--- src/rtl/spi_master_comm_if.sv ---
// Host and SPI pin bundle for spi_master_comm.
interface spi_master_comm_if;
  logic       SCLK;
  logic       SS;
  logic       MOSI;
  logic       MISO;
  logic       start;
  logic [4:0] len;
  logic       abort;
  logic [7:0] DATA_in;
  logic       byte_load;
  logic [7:0] DATA_out;
  logic       EoB;
  logic       busy;
  logic       done;
  logic       aborted;

  // Seen from the SPI master block
  modport master (
    input  MISO, start, len, abort, DATA_in,
    output SCLK, SS, MOSI, byte_load, DATA_out, EoB, busy, done, aborted
  );

  // Seen from the host / slave side driving the master
  modport slave (
    output MISO, start, len, abort, DATA_in,
    input  SCLK, SS, MOSI, byte_load, DATA_out, EoB, busy, done, aborted
  );
endinterface

--- src/rtl/spi_master_comm.sv ---
// SPI master, CPOL=0 / CPHA=1, LSB first, multi-byte frames with SS guard time.
module spi_master_comm #(
  parameter int unsigned CLK_DIV  = 4,
  parameter int unsigned SS_GUARD = 2
) (
  input  logic                  clk,
  input  logic                  rst,
  spi_master_comm_if.master     bus
);

  localparam int unsigned CW = 8;  // guard / divider counter width
  localparam int unsigned BW = 6;  // byte counter width (holds 32)
  localparam int unsigned EW = 5;  // SCLK edge counter width (0..16)
  localparam int unsigned DW = 8;  // data width

  typedef enum logic [2:0] {IDLE, SETUP, LOAD, TRANS, NEXT, HOLD} state_t;

  state_t        state_q, state_d;
  logic          sclk_q, sclk_d;
  logic          ss_q, ss_d;
  logic          mosi_q, mosi_d;
  logic [DW-1:0] data_out_q, data_out_d;
  logic          eob_q, eob_d;
  logic          byte_load_q, byte_load_d;
  logic          done_q, done_d;
  logic          aborted_q, aborted_d;
  logic          busy_q, busy_d;
  logic [BW-1:0] byte_cnt_q, byte_cnt_d;
  logic [CW-1:0] guard_cnt_q, guard_cnt_d;
  logic [CW-1:0] div_cnt_q, div_cnt_d;
  logic [EW-1:0] edge_cnt_q, edge_cnt_d;
  logic [DW-1:0] tx_q, tx_d;
  logic [DW-1:0] rx_q, rx_d;

  // Next-state, shift-register and output computation
  always_comb begin
    state_d     = state_q;
    sclk_d      = sclk_q;
    ss_d        = ss_q;
    mosi_d      = mosi_q;
    data_out_d  = data_out_q;
    eob_d       = 1'b0;
    byte_load_d = 1'b0;
    done_d      = 1'b0;
    aborted_d   = 1'b0;
    byte_cnt_d  = byte_cnt_q;
    guard_cnt_d = guard_cnt_q;
    div_cnt_d   = div_cnt_q;
    edge_cnt_d  = edge_cnt_q;
    tx_d        = tx_q;
    rx_d        = rx_q;

    if (state_q != IDLE && bus.abort) begin
      // Abort drops the partial byte silently and releases the bus at once
      state_d   = IDLE;
      sclk_d    = 1'b0;
      ss_d      = 1'b1;
      mosi_d    = 1'b0;
      aborted_d = 1'b1;
    end else begin
      case (state_q)
        IDLE: begin
          sclk_d = 1'b0;
          ss_d   = 1'b1;
          mosi_d = 1'b0;
          if (bus.start && !bus.abort) begin
            state_d     = SETUP;
            ss_d        = 1'b0;
            byte_cnt_d  = (bus.len == 5'd0) ? BW'(32) : BW'(bus.len);
            guard_cnt_d = '0;
          end
        end
        SETUP: begin
          if (guard_cnt_q == CW'(SS_GUARD - 1)) begin
            guard_cnt_d = '0;
            state_d     = LOAD;
          end else begin
            guard_cnt_d = guard_cnt_q + CW'(1);
          end
        end
        LOAD: begin
          tx_d        = bus.DATA_in;
          mosi_d      = bus.DATA_in[0];
          byte_load_d = 1'b1;
          edge_cnt_d  = '0;
          div_cnt_d   = '0;
          state_d     = TRANS;
        end
        TRANS: begin
          if (div_cnt_q == CW'(CLK_DIV - 1)) begin
            div_cnt_d  = '0;
            sclk_d     = ~sclk_q;
            edge_cnt_d = edge_cnt_q + EW'(1);
            if (!sclk_q) begin
              // Rising edge: bit 0 is already on MOSI for the first one
              if (edge_cnt_q != '0) begin
                tx_d   = tx_q >> 1;
                mosi_d = tx_q[1];
              end
            end else begin
              // Falling edge: capture MISO, LSB ends up in bit 0
              rx_d = {bus.MISO, rx_q[DW-1:1]};
              if (edge_cnt_q == EW'(15)) begin
                state_d = NEXT;
              end
            end
          end else begin
            div_cnt_d = div_cnt_q + CW'(1);
          end
        end
        NEXT: begin
          data_out_d  = rx_q;
          eob_d       = 1'b1;
          byte_cnt_d  = byte_cnt_q - BW'(1);
          guard_cnt_d = '0;
          state_d     = (byte_cnt_q == BW'(1)) ? HOLD : LOAD;
        end
        HOLD: begin
          if (guard_cnt_q == CW'(SS_GUARD - 1)) begin
            guard_cnt_d = '0;
            ss_d        = 1'b1;
            mosi_d      = 1'b0;
            done_d      = 1'b1;
            state_d     = IDLE;
          end else begin
            guard_cnt_d = guard_cnt_q + CW'(1);
          end
        end
        default: state_d = IDLE;
      endcase
    end

    busy_d = (state_d != IDLE);
  end

  // State and output registers
  always_ff @(posedge clk or posedge rst) begin
    if (rst) begin
      state_q     <= IDLE;
      sclk_q      <= 1'b0;
      ss_q        <= 1'b1;
      mosi_q      <= 1'b0;
      data_out_q  <= '0;
      eob_q       <= 1'b0;
      byte_load_q <= 1'b0;
      done_q      <= 1'b0;
      aborted_q   <= 1'b0;
      busy_q      <= 1'b0;
      byte_cnt_q  <= '0;
      guard_cnt_q <= '0;
      div_cnt_q   <= '0;
      edge_cnt_q  <= '0;
      tx_q        <= '0;
      rx_q        <= '0;
    end else begin
      state_q     <= state_d;
      sclk_q      <= sclk_d;
      ss_q        <= ss_d;
      mosi_q      <= mosi_d;
      data_out_q  <= data_out_d;
      eob_q       <= eob_d;
      byte_load_q <= byte_load_d;
      done_q      <= done_d;
      aborted_q   <= aborted_d;
      busy_q      <= busy_d;
      byte_cnt_q  <= byte_cnt_d;
      guard_cnt_q <= guard_cnt_d;
      div_cnt_q   <= div_cnt_d;
      edge_cnt_q  <= edge_cnt_d;
      tx_q        <= tx_d;
      rx_q        <= rx_d;
    end
  end

  assign bus.SCLK      = sclk_q;
  assign bus.SS        = ss_q;
  assign bus.MOSI      = mosi_q;
  assign bus.DATA_out  = data_out_q;
  assign bus.EoB       = eob_q;
  assign bus.byte_load = byte_load_q;
  assign bus.done      = done_q;
  assign bus.aborted   = aborted_q;
  assign bus.busy      = busy_q;

endmodule

--- src/flat_wrapper.sv ---
// flat-port wrapper written by rule: the top's interface ports become plain ports
module spi_master_comm_flat 
#(
  parameter int unsigned CLK_DIV  = 4,
  parameter int unsigned SS_GUARD = 2
)
  (clk, rst, bus_MISO, bus_start, bus_len, bus_abort, bus_DATA_in, bus_SCLK, bus_SS, bus_MOSI, bus_byte_load, bus_DATA_out, bus_EoB, bus_busy, bus_done, bus_aborted);
  spi_master_comm_if bus_i ();
  input  logic clk;
  input  logic rst;
  input wire logic [$bits(bus_i.MISO)-1:0] bus_MISO;
  input wire logic [$bits(bus_i.start)-1:0] bus_start;
  input wire logic [$bits(bus_i.len)-1:0] bus_len;
  input wire logic [$bits(bus_i.abort)-1:0] bus_abort;
  input wire logic [$bits(bus_i.DATA_in)-1:0] bus_DATA_in;
  output wire logic [$bits(bus_i.SCLK)-1:0] bus_SCLK;
  output wire logic [$bits(bus_i.SS)-1:0] bus_SS;
  output wire logic [$bits(bus_i.MOSI)-1:0] bus_MOSI;
  output wire logic [$bits(bus_i.byte_load)-1:0] bus_byte_load;
  output wire logic [$bits(bus_i.DATA_out)-1:0] bus_DATA_out;
  output wire logic [$bits(bus_i.EoB)-1:0] bus_EoB;
  output wire logic [$bits(bus_i.busy)-1:0] bus_busy;
  output wire logic [$bits(bus_i.done)-1:0] bus_done;
  output wire logic [$bits(bus_i.aborted)-1:0] bus_aborted;
  assign bus_i.MISO = bus_MISO;
  assign bus_i.start = bus_start;
  assign bus_i.len = bus_len;
  assign bus_i.abort = bus_abort;
  assign bus_i.DATA_in = bus_DATA_in;
  assign bus_SCLK = bus_i.SCLK;
  assign bus_SS = bus_i.SS;
  assign bus_MOSI = bus_i.MOSI;
  assign bus_byte_load = bus_i.byte_load;
  assign bus_DATA_out = bus_i.DATA_out;
  assign bus_EoB = bus_i.EoB;
  assign bus_busy = bus_i.busy;
  assign bus_done = bus_i.done;
  assign bus_aborted = bus_i.aborted;
  spi_master_comm #(.CLK_DIV(CLK_DIV), .SS_GUARD(SS_GUARD)) u_core (.clk(clk), .rst(rst), .bus(bus_i));
endmodule
--- config.mk ---
export PLATFORM = ihp-sg13g2
export DESIGN_NAME = spi_master_comm_flat
export DESIGN_NICKNAME = d
export VERILOG_FILES = /design/src/rtl/spi_master_comm_if.sv /design/src/rtl/spi_master_comm.sv /design/src/flat_wrapper.sv
export SDC_FILE = /design/constraint.sdc
export NUM_CORES = 1
export LEC_CHECK = 0
export BUFFER_PORTS_ARGS = -buffer_cell sg13g2_buf_2
export CELL_PAD_IN_SITES_DETAIL_PLACEMENT = 0
export CELL_PAD_IN_SITES_GLOBAL_PLACEMENT = 1
export CORE_MARGIN = 20
export CORE_UTILIZATION = 40
export DETAILED_ROUTE_END_ITERATION = 8
export GPL_TIMING_DRIVEN = 0
export PLACE_DENSITY = 0.72
export SLEW_MARGIN = 20
export SYNTH_ARGS = -nofsm -noshare
export SYNTH_HDL_FRONTEND = slang
export SYNTH_SLANG_ARGS = --single-unit
--- constraint.sdc ---
create_clock -name clk -period 1.57 [get_ports clk]
set_input_delay 0.0785 -clock clk [delete_from_list [all_inputs] [get_ports clk]]
set_output_delay 0.0785 -clock clk [all_outputs]
set_load 0.01 [all_outputs]
--- ihp-sg13g2_excerpts/config.mk ---
# Excerpt of ihp-sg13g2/config.mk
# A value set with ?= is a default, which the design's own settings replace.
export DONT_USE_CELLS += \
sg13g2_lgcp_1 \
sg13g2_sighold \
sg13g2_slgcp_1 \
sg13g2_dfrbp_2
export IO_PLACER_V ?= Metal2
export IO_PLACER_H ?= Metal3
export MIN_ROUTING_LAYER    ?= Metal2
export MAX_ROUTING_LAYER    ?= Metal5
--- ihp-sg13g2_excerpts/tech.lef ---
# Excerpt of ihp-sg13g2/lef/sg13g2_tech.lef
LAYER Metal1
  TYPE ROUTING ;
  DIRECTION HORIZONTAL ;
  PITCH 0.42 ;
  WIDTH 0.16 ;
END Metal1
LAYER Metal2
  TYPE ROUTING ;
  DIRECTION VERTICAL ;
  PITCH 0.48 ;
  WIDTH 0.20 ;
END Metal2
LAYER Metal3
  TYPE ROUTING ;
  DIRECTION HORIZONTAL ;
  PITCH 0.42 ;
  WIDTH 0.20 ;
END Metal3
LAYER Metal4
  TYPE ROUTING ;
  DIRECTION VERTICAL ;
  PITCH 0.48 ;
  WIDTH 0.20 ;
END Metal4
LAYER Metal5
  TYPE ROUTING ;
  DIRECTION HORIZONTAL ;
  PITCH 0.42 ;
  WIDTH 0.20 ;
END Metal5
# Excerpt of ihp-sg13g2/lef/sg13g2_stdcell.lef
SITE CoreSite
  CLASS CORE ;
  SIZE 0.48 BY 3.78 ;
END CoreSite
--- ihp-sg13g2_excerpts/setRC.tcl ---
# Excerpt of ihp-sg13g2/setRC.tcl
# kohm/um and pF/um, for estimates until the routed wires are extracted.
set_layer_rc -layer Metal2 -resistance 2.53519E-03 -capacitance 1.69121E-04
set_layer_rc -layer Metal3 -resistance 1.54329E-03 -capacitance 1.82832E-04
set_layer_rc -layer Metal4 -resistance 6.31424E-04 -capacitance 1.66454E-04
set_layer_rc -layer Metal5 -resistance 6.84051E-04 -capacitance 8.57431E-05
set_wire_rc -signal -resistance 2.07259E-03 -capacitance 1.73072E-04
set_wire_rc -clock -resistance 2.48603E-03 -capacitance 1.44812E-04
--- ihp-sg13g2_excerpts/cells.lib ---
/* An excerpt, not the whole library; the values are those that the flow read. Cells: for some kinds
   of gate, the type with the most instances after synthesis (run 1). Some cells of the worst setup
   path after synthesis (run 1) are included. Some of that path's arcs have their delay table, with
   only the index points near the path's slews and loads. Of an arc's conditions, only those that
   set its delay on the path are kept. Other cells, attributes and tables are omitted. */
/* ihp-sg13g2/lib/sg13g2_stdcell_typ_1p20V_25C.lib */
library (sg13g2_stdcell_typ_1p20V_25C) {
  delay_model : table_lookup;
  capacitive_load_unit (1,pf);
  leakage_power_unit : "1pW";
  time_unit : "1ns";
  voltage_unit : "1V";
  nom_temperature : 25;
  nom_voltage : 1.2;
  operating_conditions (sg13g2_stdcell_typ_1p20V_25C) {
    process : 1;
    temperature : 25;
    voltage : 1.2;
  }
  lu_table_template (TIMING_DELAY_7x7ds1) {
    variable_1 : input_net_transition;
    variable_2 : total_output_net_capacitance;
  }
  cell (sg13g2_a21oi_2) {
    area : 14.5152;
    pin (Y) {
      direction : "output";
      function : "!((A1*A2)+B1)";
      timing () {
        related_pin : "A1";
        timing_sense : negative_unate;
        timing_type : combinational;
        cell_fall (TIMING_DELAY_7x7ds1) {
          index_1 ("0.0186, 0.0966");
          index_2 ("0.001, 0.0468");
          values ( \
            "0.0360945, 0.133629", \
            "0.0637239, 0.17566" \
          );
        }
      }
    }
    pin (A1) {
      direction : "input";
      capacitance : 0.00581304;
    }
    pin (A2) {
      direction : "input";
      capacitance : 0.00608028;
    }
    pin (B1) {
      direction : "input";
      capacitance : 0.00564011;
    }
  }
  cell (sg13g2_buf_8) {
    area : 23.5872;
    pin (X) {
      direction : "output";
      function : "A";
      timing () {
        related_pin : "A";
        timing_sense : positive_unate;
        timing_type : combinational;
        cell_rise (TIMING_DELAY_7x7ds1) {
          index_1 ("0.0966, 0.174, 0.3294");
          index_2 ("0.001, 0.1872");
          values ( \
            "0.0936785, 0.167695", \
            "0.118276, 0.194256", \
            "0.153844, 0.234287" \
          );
        }
      }
    }
    pin (A) {
      direction : "input";
      capacitance : 0.00856578;
    }
  }
  cell (sg13g2_dfrbpq_1) {
    area : 48.9888;
    cell_leakage_power : 510.516;
    pin (Q) {
      direction : "output";
      function : "IQ";
    }
    pin (CLK) {
      direction : "input";
      capacitance : 0.00276968;
    }
    pin (D) {
      direction : "input";
      capacitance : 0.00141962;
    }
    pin (RESET_B) {
      direction : "input";
      capacitance : 0.00508666;
    }
    ff (IQ,IQN) {
      clear : "RESET_B'";
      clocked_on : "CLK";
      next_state : "D";
    }
  }
  cell (sg13g2_mux2_1) {
    area : 18.144;
    cell_leakage_power : 246.339;
    pin (X) {
      direction : "output";
      function : "(!S*A0)+(S*A1)";
      timing () {
        related_pin : "S";
        timing_sense : negative_unate;
        timing_type : combinational;
        when : "(A0 * !A1)";
        cell_fall (TIMING_DELAY_7x7ds1) {
          index_1 ("0.0966, 0.174, 0.3294");
          index_2 ("0.001, 0.0234");
          values ( \
            "0.171992, 0.237997", \
            "0.193266, 0.259153", \
            "0.223782, 0.289763" \
          );
        }
      }
    }
    pin (A0) {
      direction : "input";
      capacitance : 0.00278055;
    }
    pin (A1) {
      direction : "input";
      capacitance : 0.00288461;
    }
    pin (S) {
      direction : "input";
      capacitance : 0.00505031;
    }
  }
  cell (sg13g2_nor2_1) {
    area : 7.2576;
    cell_leakage_power : 82.9235;
    pin (Y) {
      direction : "output";
      function : "!(A+B)";
    }
    pin (A) {
      direction : "input";
      capacitance : 0.00304068;
    }
    pin (B) {
      direction : "input";
      capacitance : 0.00291906;
    }
  }
  cell (sg13g2_o21ai_1) {
    area : 9.072;
    cell_leakage_power : 126.64;
    pin (Y) {
      direction : "output";
      function : "!((A1+A2)*B1)";
    }
    pin (A1) {
      direction : "input";
      capacitance : 0.00337155;
    }
    pin (A2) {
      direction : "input";
      capacitance : 0.0033406;
    }
    pin (B1) {
      direction : "input";
      capacitance : 0.00320963;
    }
  }
  cell (sg13g2_or4_1) {
    area : 14.5152;
    pin (X) {
      direction : "output";
      function : "(A+B+C+D)";
      timing () {
        related_pin : "C";
        timing_sense : positive_unate;
        timing_type : combinational;
        cell_fall (TIMING_DELAY_7x7ds1) {
          index_1 ("0.0186, 0.0966, 0.174");
          index_2 ("0.001, 0.0234");
          values ( \
            "0.166238, 0.252877", \
            "0.191865, 0.279143", \
            "0.213231, 0.301363" \
          );
        }
      }
    }
    pin (A) {
      direction : "input";
      capacitance : 0.00258785;
    }
    pin (B) {
      direction : "input";
      capacitance : 0.00249715;
    }
    pin (C) {
      direction : "input";
      capacitance : 0.00246439;
    }
    pin (D) {
      direction : "input";
      capacitance : 0.00238229;
    }
  }
}
The excerpt's cells in the synthesized netlist (run 1).
Instances and area: dfrbpq_1 (count 61, total area 2988.3 um2); o21ai_1 (count 31, total area 281.2 um2); nor2_1 (count 31, total area 225.0 um2); mux2_1 (count 29, total area 526.2 um2); buf_8 (count 2, total area 47.2 um2); a21oi_2 (count 1, total area 14.5 um2); or4_1 (count 1, total area 14.5 um2); other types (27) (count 146, total area 1418.7 um2); total (count 302, total area 5515.6 um2).

Slew, load and delay along the worst setup path after synthesis (run 1). No wires, ideal clock.

Path kind: register to register. Clock arrival at the launching flip-flop: 0.0000 ns.

Arcs: dfrbpq_1 (arc CLK->Q, transitions rise->fall, slew at the input 0.0000 ns, output load 0.0220 pF, cell delay 0.1966 ns); or4_1 (arc C->X, transitions fall->fall, slew at the input 0.0746 ns, output load 0.0054 pF, cell delay 0.2016 ns); nor4_2 (arc D->Y, transitions fall->rise, slew at the input 0.0496 ns, output load 0.0122 pF, cell delay 0.1402 ns); buf_8 (arc A->X, transitions rise->rise, slew at the input 0.1662 ns, output load 0.0327 pF, cell delay 0.1287 ns); a21oi_2 (arc A1->Y, transitions rise->fall, slew at the input 0.0363 ns, output load 0.0055 pF, cell delay 0.0522 ns); nor2_2 (arc B->Y, transitions fall->rise, slew at the input 0.0458 ns, output load 0.0341 pF, cell delay 0.1427 ns); mux2_1 (arc S->X, transitions rise->fall, slew at the input 0.1577 ns, output load 0.0014 pF, cell delay 0.1901 ns).

Arrival time: 1.0520 ns. Required time: 1.4482 ns. Slack: 0.3962 ns.

==> results.yml, run 1 <==
timing:
  finalSetupViolCount: 0
  drv_fanout: 1
  drv_slew: 0
  finClkSkew_ns: 0.01027
  hold_viol: 0
  rsz0062_at_grt: "no"
  tightest_slew_ns: 0.3155
  slew_headroom: 0.8742
  period_minus_slack_ns: 1.464
  finalCritPeriodShare: 0.9323
  max_freq_mhz: 683.2
critical_path:
  cpPeakStageDelay_ns: 0.19
  crit_fanout: 8
  critPathCaptureType: "flip-flop"
  cpMaxStageDelayCell: "dfrbpq_1"
  cp_common_cell: "buf_1"
  start_kind: "flip-flop"
  cp_data_arrival_time_ns: 1.65
  critPathRequiredTime_ns: 1.76
  path_cells: "buf_8 -> buf_1 -> nor2b_2 -> nand2_2 -> buf_4 -> buf_1 -> or2_1 -> o21ai_1"
  crit_type: "reg -> reg"
routing:
  drtIter0Drc: 98
  routed_wl_um: 9863
  antenna_left: 0
  wl_per_cell_um: 25.42
  vias_per_cell: 6.216
  drc: 0
  first_pass_iters: 4
  vias: 2412
place:
  finalWeightedCongestion: 0.4703
  io_buffers: 33
  place_hpwl_um: 7180
logic_synthesis:
  syn_nets: 320
  postSynthAreaPerCell_um2: 18.26
  syn-cell-area_um2: 5516
  ys_seq_area_frac: 0.5418
  synth_flop_cell: "dfrbpq_1"
  yosys.area.top_type_share: 0.5418
  syn_inst: 302
  synth_largest_area_cell: "dfrbpq_1"
  synth.area.top_cells: "dfrbpq_1 (54%), mux2_1 (9.5%), o21ai_1 (5.1%)"
  yosys.cell_types.count: 34
  synth-warning-count: 1
  ys_ff_latch: 61
pwr:
  power_density_nw_per_um2: 706.7
  vdd_drop_max_mv: 10.45
  finalPower_mw: 4.625
  p_leak_nw: 458.3
die:
  die_area_um2: 24780
  die_w_um: 157.4
  core_area_um2: 13280
  io_pins: 34
  start_util: 0.4153
  die_h_um: 157.4
  fp-row-count: 30
  tap_cells: 0
clock_tree:
  numCtsBuffers: 17
  worstSkewPairLatency_ns: 0.33
  clock_sinks: 61
  ctsLongestPathBuffers: 2
  cts_tree: "done"
  root_buffer: "buf_4"
  clkTransAtPathRegs_ns: 0.03
  cts-htree-levels: 4
flow_run:
  cap_violations: 0
final_layout:
  seq_area_um2: 2988
  syn_to_final_growth_pct: 18.65
  drive_gt1_frac: 0.1753
  fin_nets: 405
  final_cell_mix: "dfrbpq_1 (61), buf_2 (38), nor2_1 (31), o21ai_1 (31), mux2_1 (29)"
  antenna_cells: 0
  num-fill-cells: 777
  layout_commonest_cell: "dfrbpq_1"
  utilization: 0.4928
  multi_input_area_um2: 2281
grt:
  grt_max_degree: 17
  antenna_found_initial: 0
  grt_pass1_wl_um: 15470
  grt_util_all_layers: 0.05632
  grt_pass1_vias: 2527
  grt_remaining_overflow: 0
outcome:
  status: "finished with violations"
  failed_checks: "max-fanout violations"
hold_path:
  hp-class: "in -> reg"
## synthesized netlist by cell type, types with 5 or more instances
| cell | number |
|---|---|
| inv_1 | 14 |
| a21oi_1 | 16 |
| o21ai_1 | 31 |
| a21o_1 | 9 |
| nor4_1 | 6 |
| nand2b_1 | 9 |
| xnor2_1 | 5 |
| nor2_1 | 31 |
| and2_1 | 6 |
| nor3_1 | 9 |
| dfrbpq_1 | 61 |
| a22oi_1 | 5 |
| nand2_1 | 21 |
| mux2_1 | 29 |
| nand4_1 | 6 |
| nand3_1 | 7 |
## worst paths after layout
kind                                   endpoint  slack, ns            startpoint  cells after the start
max                        u_core.edge_cnt_q[2]       0.11     u_core.state_q[1]                      8
min                        u_core.byte_cnt_q[1]       0.02            bus_len[1]                      3
max reg2reg                u_core.edge_cnt_q[2]       0.11     u_core.state_q[1]                      8
min reg2reg                u_core.byte_cnt_q[3]       0.30  u_core.byte_cnt_q[3]                      2
max in group asynchronous   u_core.div_cnt_q[5]       0.88                   rst                      5
min in group asynchronous   u_core.div_cnt_q[1]       0.16                   rst                      3
## logic make-up (layout without fill, tap and decap cells)
kind of cell,Yosys count,after routing,share of synthesized area
AOI/OAI and AO/OA,63,63,0.1131
muxes,29,29,0.09540
and+or+nand+nor,113,113,0.1839
buffers and inverters,28,114,0.04474
xor gates and xnor gates,8,8,0.02105
DFF,61,61,0.5418
## registers in the layout (all words and copies together), names as in the netlist
register and count:
u_core.bus.DATA_out 8, u_core.bus.EoB 1, u_core.bus.MOSI 1, u_core.bus.SCLK 1
u_core.bus.SS 1, u_core.bus.aborted 1, u_core.bus.busy 1, u_core.bus.byte_load 1
u_core.bus.done 1, u_core.byte_cnt_q 6, u_core.div_cnt_q 8, u_core.edge_cnt_q 5
u_core.guard_cnt_q 8, u_core.rx_q 8, u_core.state_q 3, u_core.tx_q 7
## power by group
part	total [mW]	switching (mW)	internal, mW
sequential	2.61	0.136	2.48
clock	1.20	0.433	0.771
combinational	0.806	0.418	0.387
## per-stage QoR
stage	setup slack [ns]	cells	setup TNS, ns	cell area (um2)	hold slack [ns]
after global placement	-0.2715	335	-16.10	5815	0.2541
after floorplan	0.2132	302	0	5516	0.1741
final	0.1063	388	0	6545	0.02117
after global routing	0.01121	388	0	6545	0.01406
after detailed placement	0.04506	356	0	5968	0.2593
after CTS	0.01951	383	0	6490	0.01087
## worst max-delay path, delay by kind of cell (launching register included)
kind                   cells  cell delay (ns)
AOI/OAI and AO/OA          1             0.12
buffers and inverters      4             0.49
DFF                        1             0.19
and+or+nand+nor            3             0.52
## repair_timing
| item | in CTS | in global routing |
|---|---|---|
| gates resized for setup | 0 | 0 |
| endpoints found under the setup margin | 0 | 9 |
| setup buffers | 0 | 5 |
| hold buffers | 7 | 0 |
| endpoints found under the hold margin | 7 | 0 |
## metal layers
layer	GRT usage	part of all wire	wire [um]
Metal5	0	0	0
Metal4	0	0.0095	94
Metal3	0.08868	0.43	4282
Metal2	0.1428	0.56	5486
## area by class of cell
type,instances,area share
Sequential cell,61,0.4566
Inverter,14,0.01164
Multi-Input combinational cell,213,0.3485
Clock inverter,3,0.002495
Buffer,14,0.02606
Timing Repair Buffer,66,0.09482
Clock buffer,17,0.05988
No activity file was read; power rests on OpenSTA's default activity.
==> inputs of run 2 (changes only) <==
- PLACE_DENSITY: 0.72 -> not set
- PLACE_DENSITY_LB_ADDON: not set -> 0.1
==> run 2 against run 1 <==
Net effect:
- the flow still finishes with violations (max-fanout violations)
- combinational power barely moved
- routed wire length grew 2.9%
- clock power barely moved
==> results.yml, run 2 (synthesized netlist as in run 1, its figures left out) <==
routing:
  drtIter0Drc: 109
  drc: 0
  vias_per_cell: 6.224
  routed_wl_um: 10150
  first_pass_iters: 4
  wl_per_cell_um: 26.08
  vias: 2421
  antenna_left: 0
critical_path:
  crit_fanout: 8
  critPathRequiredTime_ns: 1.78
  cp_common_cell: "buf_1"
  cp_data_arrival_time_ns: 1.66
  cpPeakStageDelay_ns: 0.20
  start_kind: "flip-flop"
  cpMaxStageDelayCell: "nor2b_2"
  crit_type: "reg -> reg"
  path_cells: "buf_8 -> buf_1 -> nor2b_2 -> nand2_2 -> buf_4 -> buf_1 -> or2_1 -> o21ai_1"
  critPathCaptureType: "flip-flop"
die:
  start_util: 0.4153
  die_w_um: 157.4
  io_pins: 34
  core_area_um2: 13280
  die_h_um: 157.4
  die_area_um2: 24780
  fp-row-count: 30
  tap_cells: 0
final_layout:
  antenna_cells: 0
  drive_gt1_frac: 0.1825
  num-fill-cells: 774
  utilization: 0.4947
  fin_nets: 406
  stdcell_count: 389
  syn_to_final_growth_pct: 19.11
  final_cell_area_um2: 6570
  layout_commonest_cell: "dfrbpq_1"
  final_cell_mix: "dfrbpq_1 (61), buf_2 (39), o21ai_1 (31)"
timing:
  slew_headroom: 0.8727
  hold_ws_ns: 0.01869
  finClkSkew_ns: 0.005275
  finalCritPeriodShare: 0.9289
  max_freq_mhz: 685.7
  hold_viol: 0
  drv_fanout: 1
  finalSetupViolCount: 0
  period_minus_slack_ns: 1.458
  tightest_slew_ns: 0.3193
  drv_slew: 0
  rsz0062_at_grt: "no"
place:
  place_inst: 357
  place_hpwl_um: 7355
  finalWeightedCongestion: 0.4793
  placed_area_um2: 5975
  io_buffers: 33
pwr:
  p_leak_nw: 455.8
  power_density_nw_per_um2: 708.4
  vdd_drop_max_mv: 9.206
  finalPower_mw: 4.654
clock_tree:
  clock_sinks: 61
  cts_tree: "done"
  worstSkewPairLatency_ns: 0.33
  ctsLongestPathBuffers: 2
  root_buffer: "buf_4"
  numCtsBuffers: 17
  cts-htree-levels: 4
  clkTransAtPathRegs_ns: 0.03
grt:
  antenna_found_initial: 0
  grt_pass1_vias: 2556
  grt_util_all_layers: 0.05894
  grt_max_degree: 17
  grt_pass1_wl_um: 16140
  grt_remaining_overflow: 0
outcome:
  failed_checks: "max-fanout violations"
  status: "finished with violations"
hold_path:
  hp-class: "in -> reg"
flow_run:
  cap_violations: 0
[run 2: final timing paths]
check                                startpoint  cells after the start  slack (ns)                     to
max in group asynchronous                   rst                      5        0.87    u_core.div_cnt_q[4]
max reg2reg                   u_core.state_q[1]                      8        0.11   u_core.edge_cnt_q[2]
min in group asynchronous                   rst                      3        0.13  u_core.guard_cnt_q[5]
min reg2reg                u_core.byte_cnt_q[3]                      2        0.31   u_core.byte_cnt_q[3]
max                           u_core.state_q[1]                      8        0.11   u_core.edge_cnt_q[2]
min                              bus_DATA_in[5]                      3        0.02         u_core.tx_q[5]
[run 2: layout make-up]
type | count | area [um2] | share of cell area
Multi-Input combinational cell | 213 | 2288 | 0.3482
Timing Repair Buffer | 67 | 638.7 | 0.09721
Clock buffer | 17 | 391.9 | 0.05965
Buffer | 14 | 170.6 | 0.02596
Sequential cell | 61 | 2988 | 0.4548
Clock inverter | 3 | 16.33 | 0.002486
Inverter | 14 | 76.20 | 0.01160
[run 2: routing by layer]
metal / routed length, um / share of wire / global-route usage / up-vias
Metal5: 0 / 0 / 0 / -
Metal4: 144 / 0.014 / 0 / 0
Metal3: 4631 / 0.46 / 0.09919 / 30
Metal2: 5369 / 0.53 / 0.1411 / 1116
Metal1: - / - / - / 1275
[run 2: critical path: cells and delay by family, from the launching register on]
family | cells | cell delay, ns
compound gates | 1 | 0.09
simple gates | 3 | 0.54
flops | 1 | 0.19
buf+inv | 4 | 0.51
[run 2: where the power goes]
| part | internal [mW] | switching (mW) |
|---|---|---|
| registers | 2.48 | 0.140 |
| clock network | 0.772 | 0.454 |
| logic | 0.391 | 0.418 |
[run 2: metrics by stage]
stage	worst slack (ns)	TNS (ns)
after CTS	0.08241	0
after floorplan	0.2132	0
after detailed placement	-0.007749	-0.01178
final	0.1116	0
after global routing	0.01204	0
after global placement	-0.3151	-18.16
[run 2: what timing repair did]
item,CTS,global route
setup buffers,1,3
hold endpoints to repair,8,0
pin swaps,1,1
setup endpoints to repair,6,18
gates resized for setup,0,3
hold buffers,8,0
==> inputs of run 3 (changes only) <==
- ABC_AREA: not set -> 1
==> run 3 against run 2 <==
Net effect:
- the flow still finishes with violations (max-fanout violations)
- critical path type unchanged
- first-iteration DRC count fell by 40%
- non-clock buffer count down 9
- clock skew is essentially flat
- worst hold slack gained 0.0053 ns
- sequential share of layout area up 0.79 points
- critical endpoint is now u_core.rx_q[0]
- power up 0.79%
- count of clock-buffer cells in the layout is the same
- cell count rose by 11%
- global-route usage decreased by 0.26 points
- setup slack better by 0.035 ns
- sequential power rose by 3%
- synthesized area down 2.6%
==> results.yml, run 3 <==
die:
  die_w_um: 155.9
  fp-row-count: 29
  io_pins: 34
  core_area_um2: 12680
  tap_cells: 0
  die_h_um: 155.9
  die_area_um2: 24310
  start_util: 0.4238
logic_synthesis:
  yosysMostFrequentCell: "dfrbpq_1"
  syn_nets: 363
  synth-warning-count: 1
  yosys.area.top_type_share: 0.5561
  synthTopCellsByCount: "dfrbpq_1 (61), nand2_1 (51), nor2_1 (42)"
  ys_ff_latch: 61
  yosys.cell_types.count: 26
  ys_seq_area_frac: 0.5561
  syn-cell-area_um2: 5374
  syn_inst: 345
  synth.area.top_cells: "dfrbpq_1 (56%), nand2_1 (6.9%), o21ai_1 (5.9%)"
  synth_largest_area_cell: "dfrbpq_1"
  synth_flop_cell: "dfrbpq_1"
  postSynthAreaPerCell_um2: 15.58
grt:
  antenna_found_initial: 0
  use_metal3: 0.08981
  grt_pass1_wl_um: 15240
  use_metal2: 0.1414
  grt_max_degree: 17
  grt-busiest-layer: "Metal2"
  grt_use_metal4: 0
  grt_util_all_layers: 0.05631
  grt_pass1_vias: 2534
  grt_remaining_overflow: 0
place:
  io_buffers: 33
  finalWeightedCongestion: 0.4717
  place_hpwl_um: 7044
outcome:
  failed_checks: "max-fanout violations"
  status: "finished with violations"
timing:
  tightest_slew_ns: 0.2564
  max_freq_mhz: 702.5
  finClkSkew_ns: 0.005195
  finalCritPeriodShare: 0.9067
  drv_slew: 0
  slew_headroom: 0.8977
  hold_ws_ns: 0.02395
  finalSetupViolCount: 0
  period_minus_slack_ns: 1.423
  drv_fanout: 1
  rsz0062_at_grt: "no"
  hold_viol: 0
routing:
  vias_per_cell: 5.553
  antenna_left: 0
  drtIter0Drc: 65
  first_pass_iters: 4
  wl_per_cell_um: 21.67
  vias: 2399
  routed_wl_um: 9362
  drc: 0
clock_tree:
  ctsLongestPathBuffers: 2
  clkTransAtPathRegs_ns: 0.03
  worstSkewPairLatency_ns: 0.33
  root_buffer: "buf_4"
  clock_sinks: 61
  cts_tree: "done"
  cts-htree-levels: 4
  numCtsBuffers: 17
final_layout:
  antenna_cells: 0
  layout_commonest_cell: "dfrbpq_1"
  fin_nets: 449
  drive_gt1_frac: 0.1875
  final_cell_mix: "dfrbpq_1 (60), nand2_1 (51), inv_1 (44)"
  syn_to_final_growth_pct: 20.22
  utilization: 0.5095
  num-fill-cells: 741
critical_path:
  crit_type: "reg -> reg"
  start_kind: "flip-flop"
  critPathCaptureType: "flip-flop"
  cp-endpoint: "u_core.rx_q[0]"
  r2r_end: "u_core.rx_q[0]"
  timing.rr.start: "u_core.state_q[2]"
  reg2reg_depth: 11
  reg2reg_setup_slack_ns: 0.15
  critPathRequiredTime_ns: 1.77
  crit_fanout: 8
  cp_data_arrival_time_ns: 1.62
  cp-startpoint: "u_core.state_q[2]"
pwr:
  vdd_drop_max_mv: 12.52
  power_density_nw_per_um2: 726.0
  p_leak_nw: 422.3
flow_run:
  cap_violations: 0
hold_path:
  hp-class: "in -> reg"
  hp-start: "bus_len[0]"
## run 3: cell types whose count changed in the layout (fill, tap and decap cells not counted), moves of 6 or more
cell | previous run | this run
nand2_1 | 21 | 51
mux2_1 | 29 | 1
inv_1 | 17 | 44
nor2_1 | 29 | 42
a21oi_1 | 16 | 25
buf_1 | 27 | 20
nand2_2 | 1 | 8
nand3_1 | 7 | 14
nor3_1 | 9 | 16
dlygate4sd3_1 | 8 | 14
nor4_1 | 6 | 0
## run 3: critical path: stages (launching register included)
cell      delay [ns]
dfrbpq_1        0.22
inv_4           0.07
nand2_2         0.09
nor2_2          0.09
buf_8           0.09
buf_2           0.12
inv_2           0.06
nor2_2          0.09
nand2_2         0.12
buf_4           0.12
buf_2           0.12
o21ai_1         0.10
## run 3: stage by stage
step / instances / setup TNS (ns) / power [mW] / instance area, um2 / setup slack (ns)
after global placement: 378 / -17.40 / 3.480 / 5674 / -0.2957
after CTS: 428 / 0 / 4.740 / 6430 / 0.04159
final: 432 / 0 / 4.690 / 6461 / 0.1465
after global routing: 432 / 0 / 4.930 / 6461 / 0.01981
after detailed placement: 394 / -0.2547 / 3.496 / 5790 / -0.04975
after floorplan: 345 / 0 / 3.255 / 5374 / 0.2132
## run 3: final cells by class
| type | instances | area (um2) | share of cell area |
|---|---|---|---|
| Inverter | 46 | 266.7 | 0.04128 |
| Multi-Input combinational cell | 233 | 2043 | 0.3162 |
| Sequential cell | 61 | 2990 | 0.4628 |
| Buffer | 5 | 76.20 | 0.01179 |
| Clock buffer | 17 | 391.9 | 0.06066 |
| Timing Repair Buffer | 67 | 676.8 | 0.1047 |
| Clock inverter | 3 | 16.33 | 0.002527 |
## run 3: cell families (layout without fill, tap and decap cells)
group,count (synthesis),in the layout,synth area share
simple gates,164,164,0.2573
xor+xnor,1,1,0.002701
compound gates,67,67,0.1168
buf+inv,51,138,0.06381
flops,61,61,0.5561
mux,1,1,0.003376
## run 3: repair_timing
item                                    in CTS  in global routing
gates resized for setup                      2                  1
endpoints found under the hold margin       14                  0
hold buffers                                14                  0
endpoints found under the setup margin       6                  6
pin swaps                                    0                  0
setup buffers                                0                  4
## run 3: how the worst min path moves through the flow
stage / end / slack (ns) / cells after the start
after global routing: u_core.byte_cnt_q[0] / 0.005 / 5
after CTS: u_core.byte_cnt_q[0] / 0.01 / 5
after detailed placement: u_core.tx_q[7] / 0.26 / 3
final: u_core.byte_cnt_q[0] / 0.02 / 5
after floorplan: u_core.bus.done / 0.13 / 1
after global placement: u_core.tx_q[7] / 0.26 / 3
## run 3: report_power, final
part	total, mW	internal (mW)	switching, mW
Sequential	2.71	2.56	0.147
Combinational	0.781	0.331	0.449
Clock	1.20	0.772	0.431
Total	4.69	3.66	1.03
## run 3: layer usage
layer   up-vias  wire [um]
Metal5        -          0
Metal4        0        178
Metal3       21       4087
Metal2     1042       5096
Metal1     1336          -
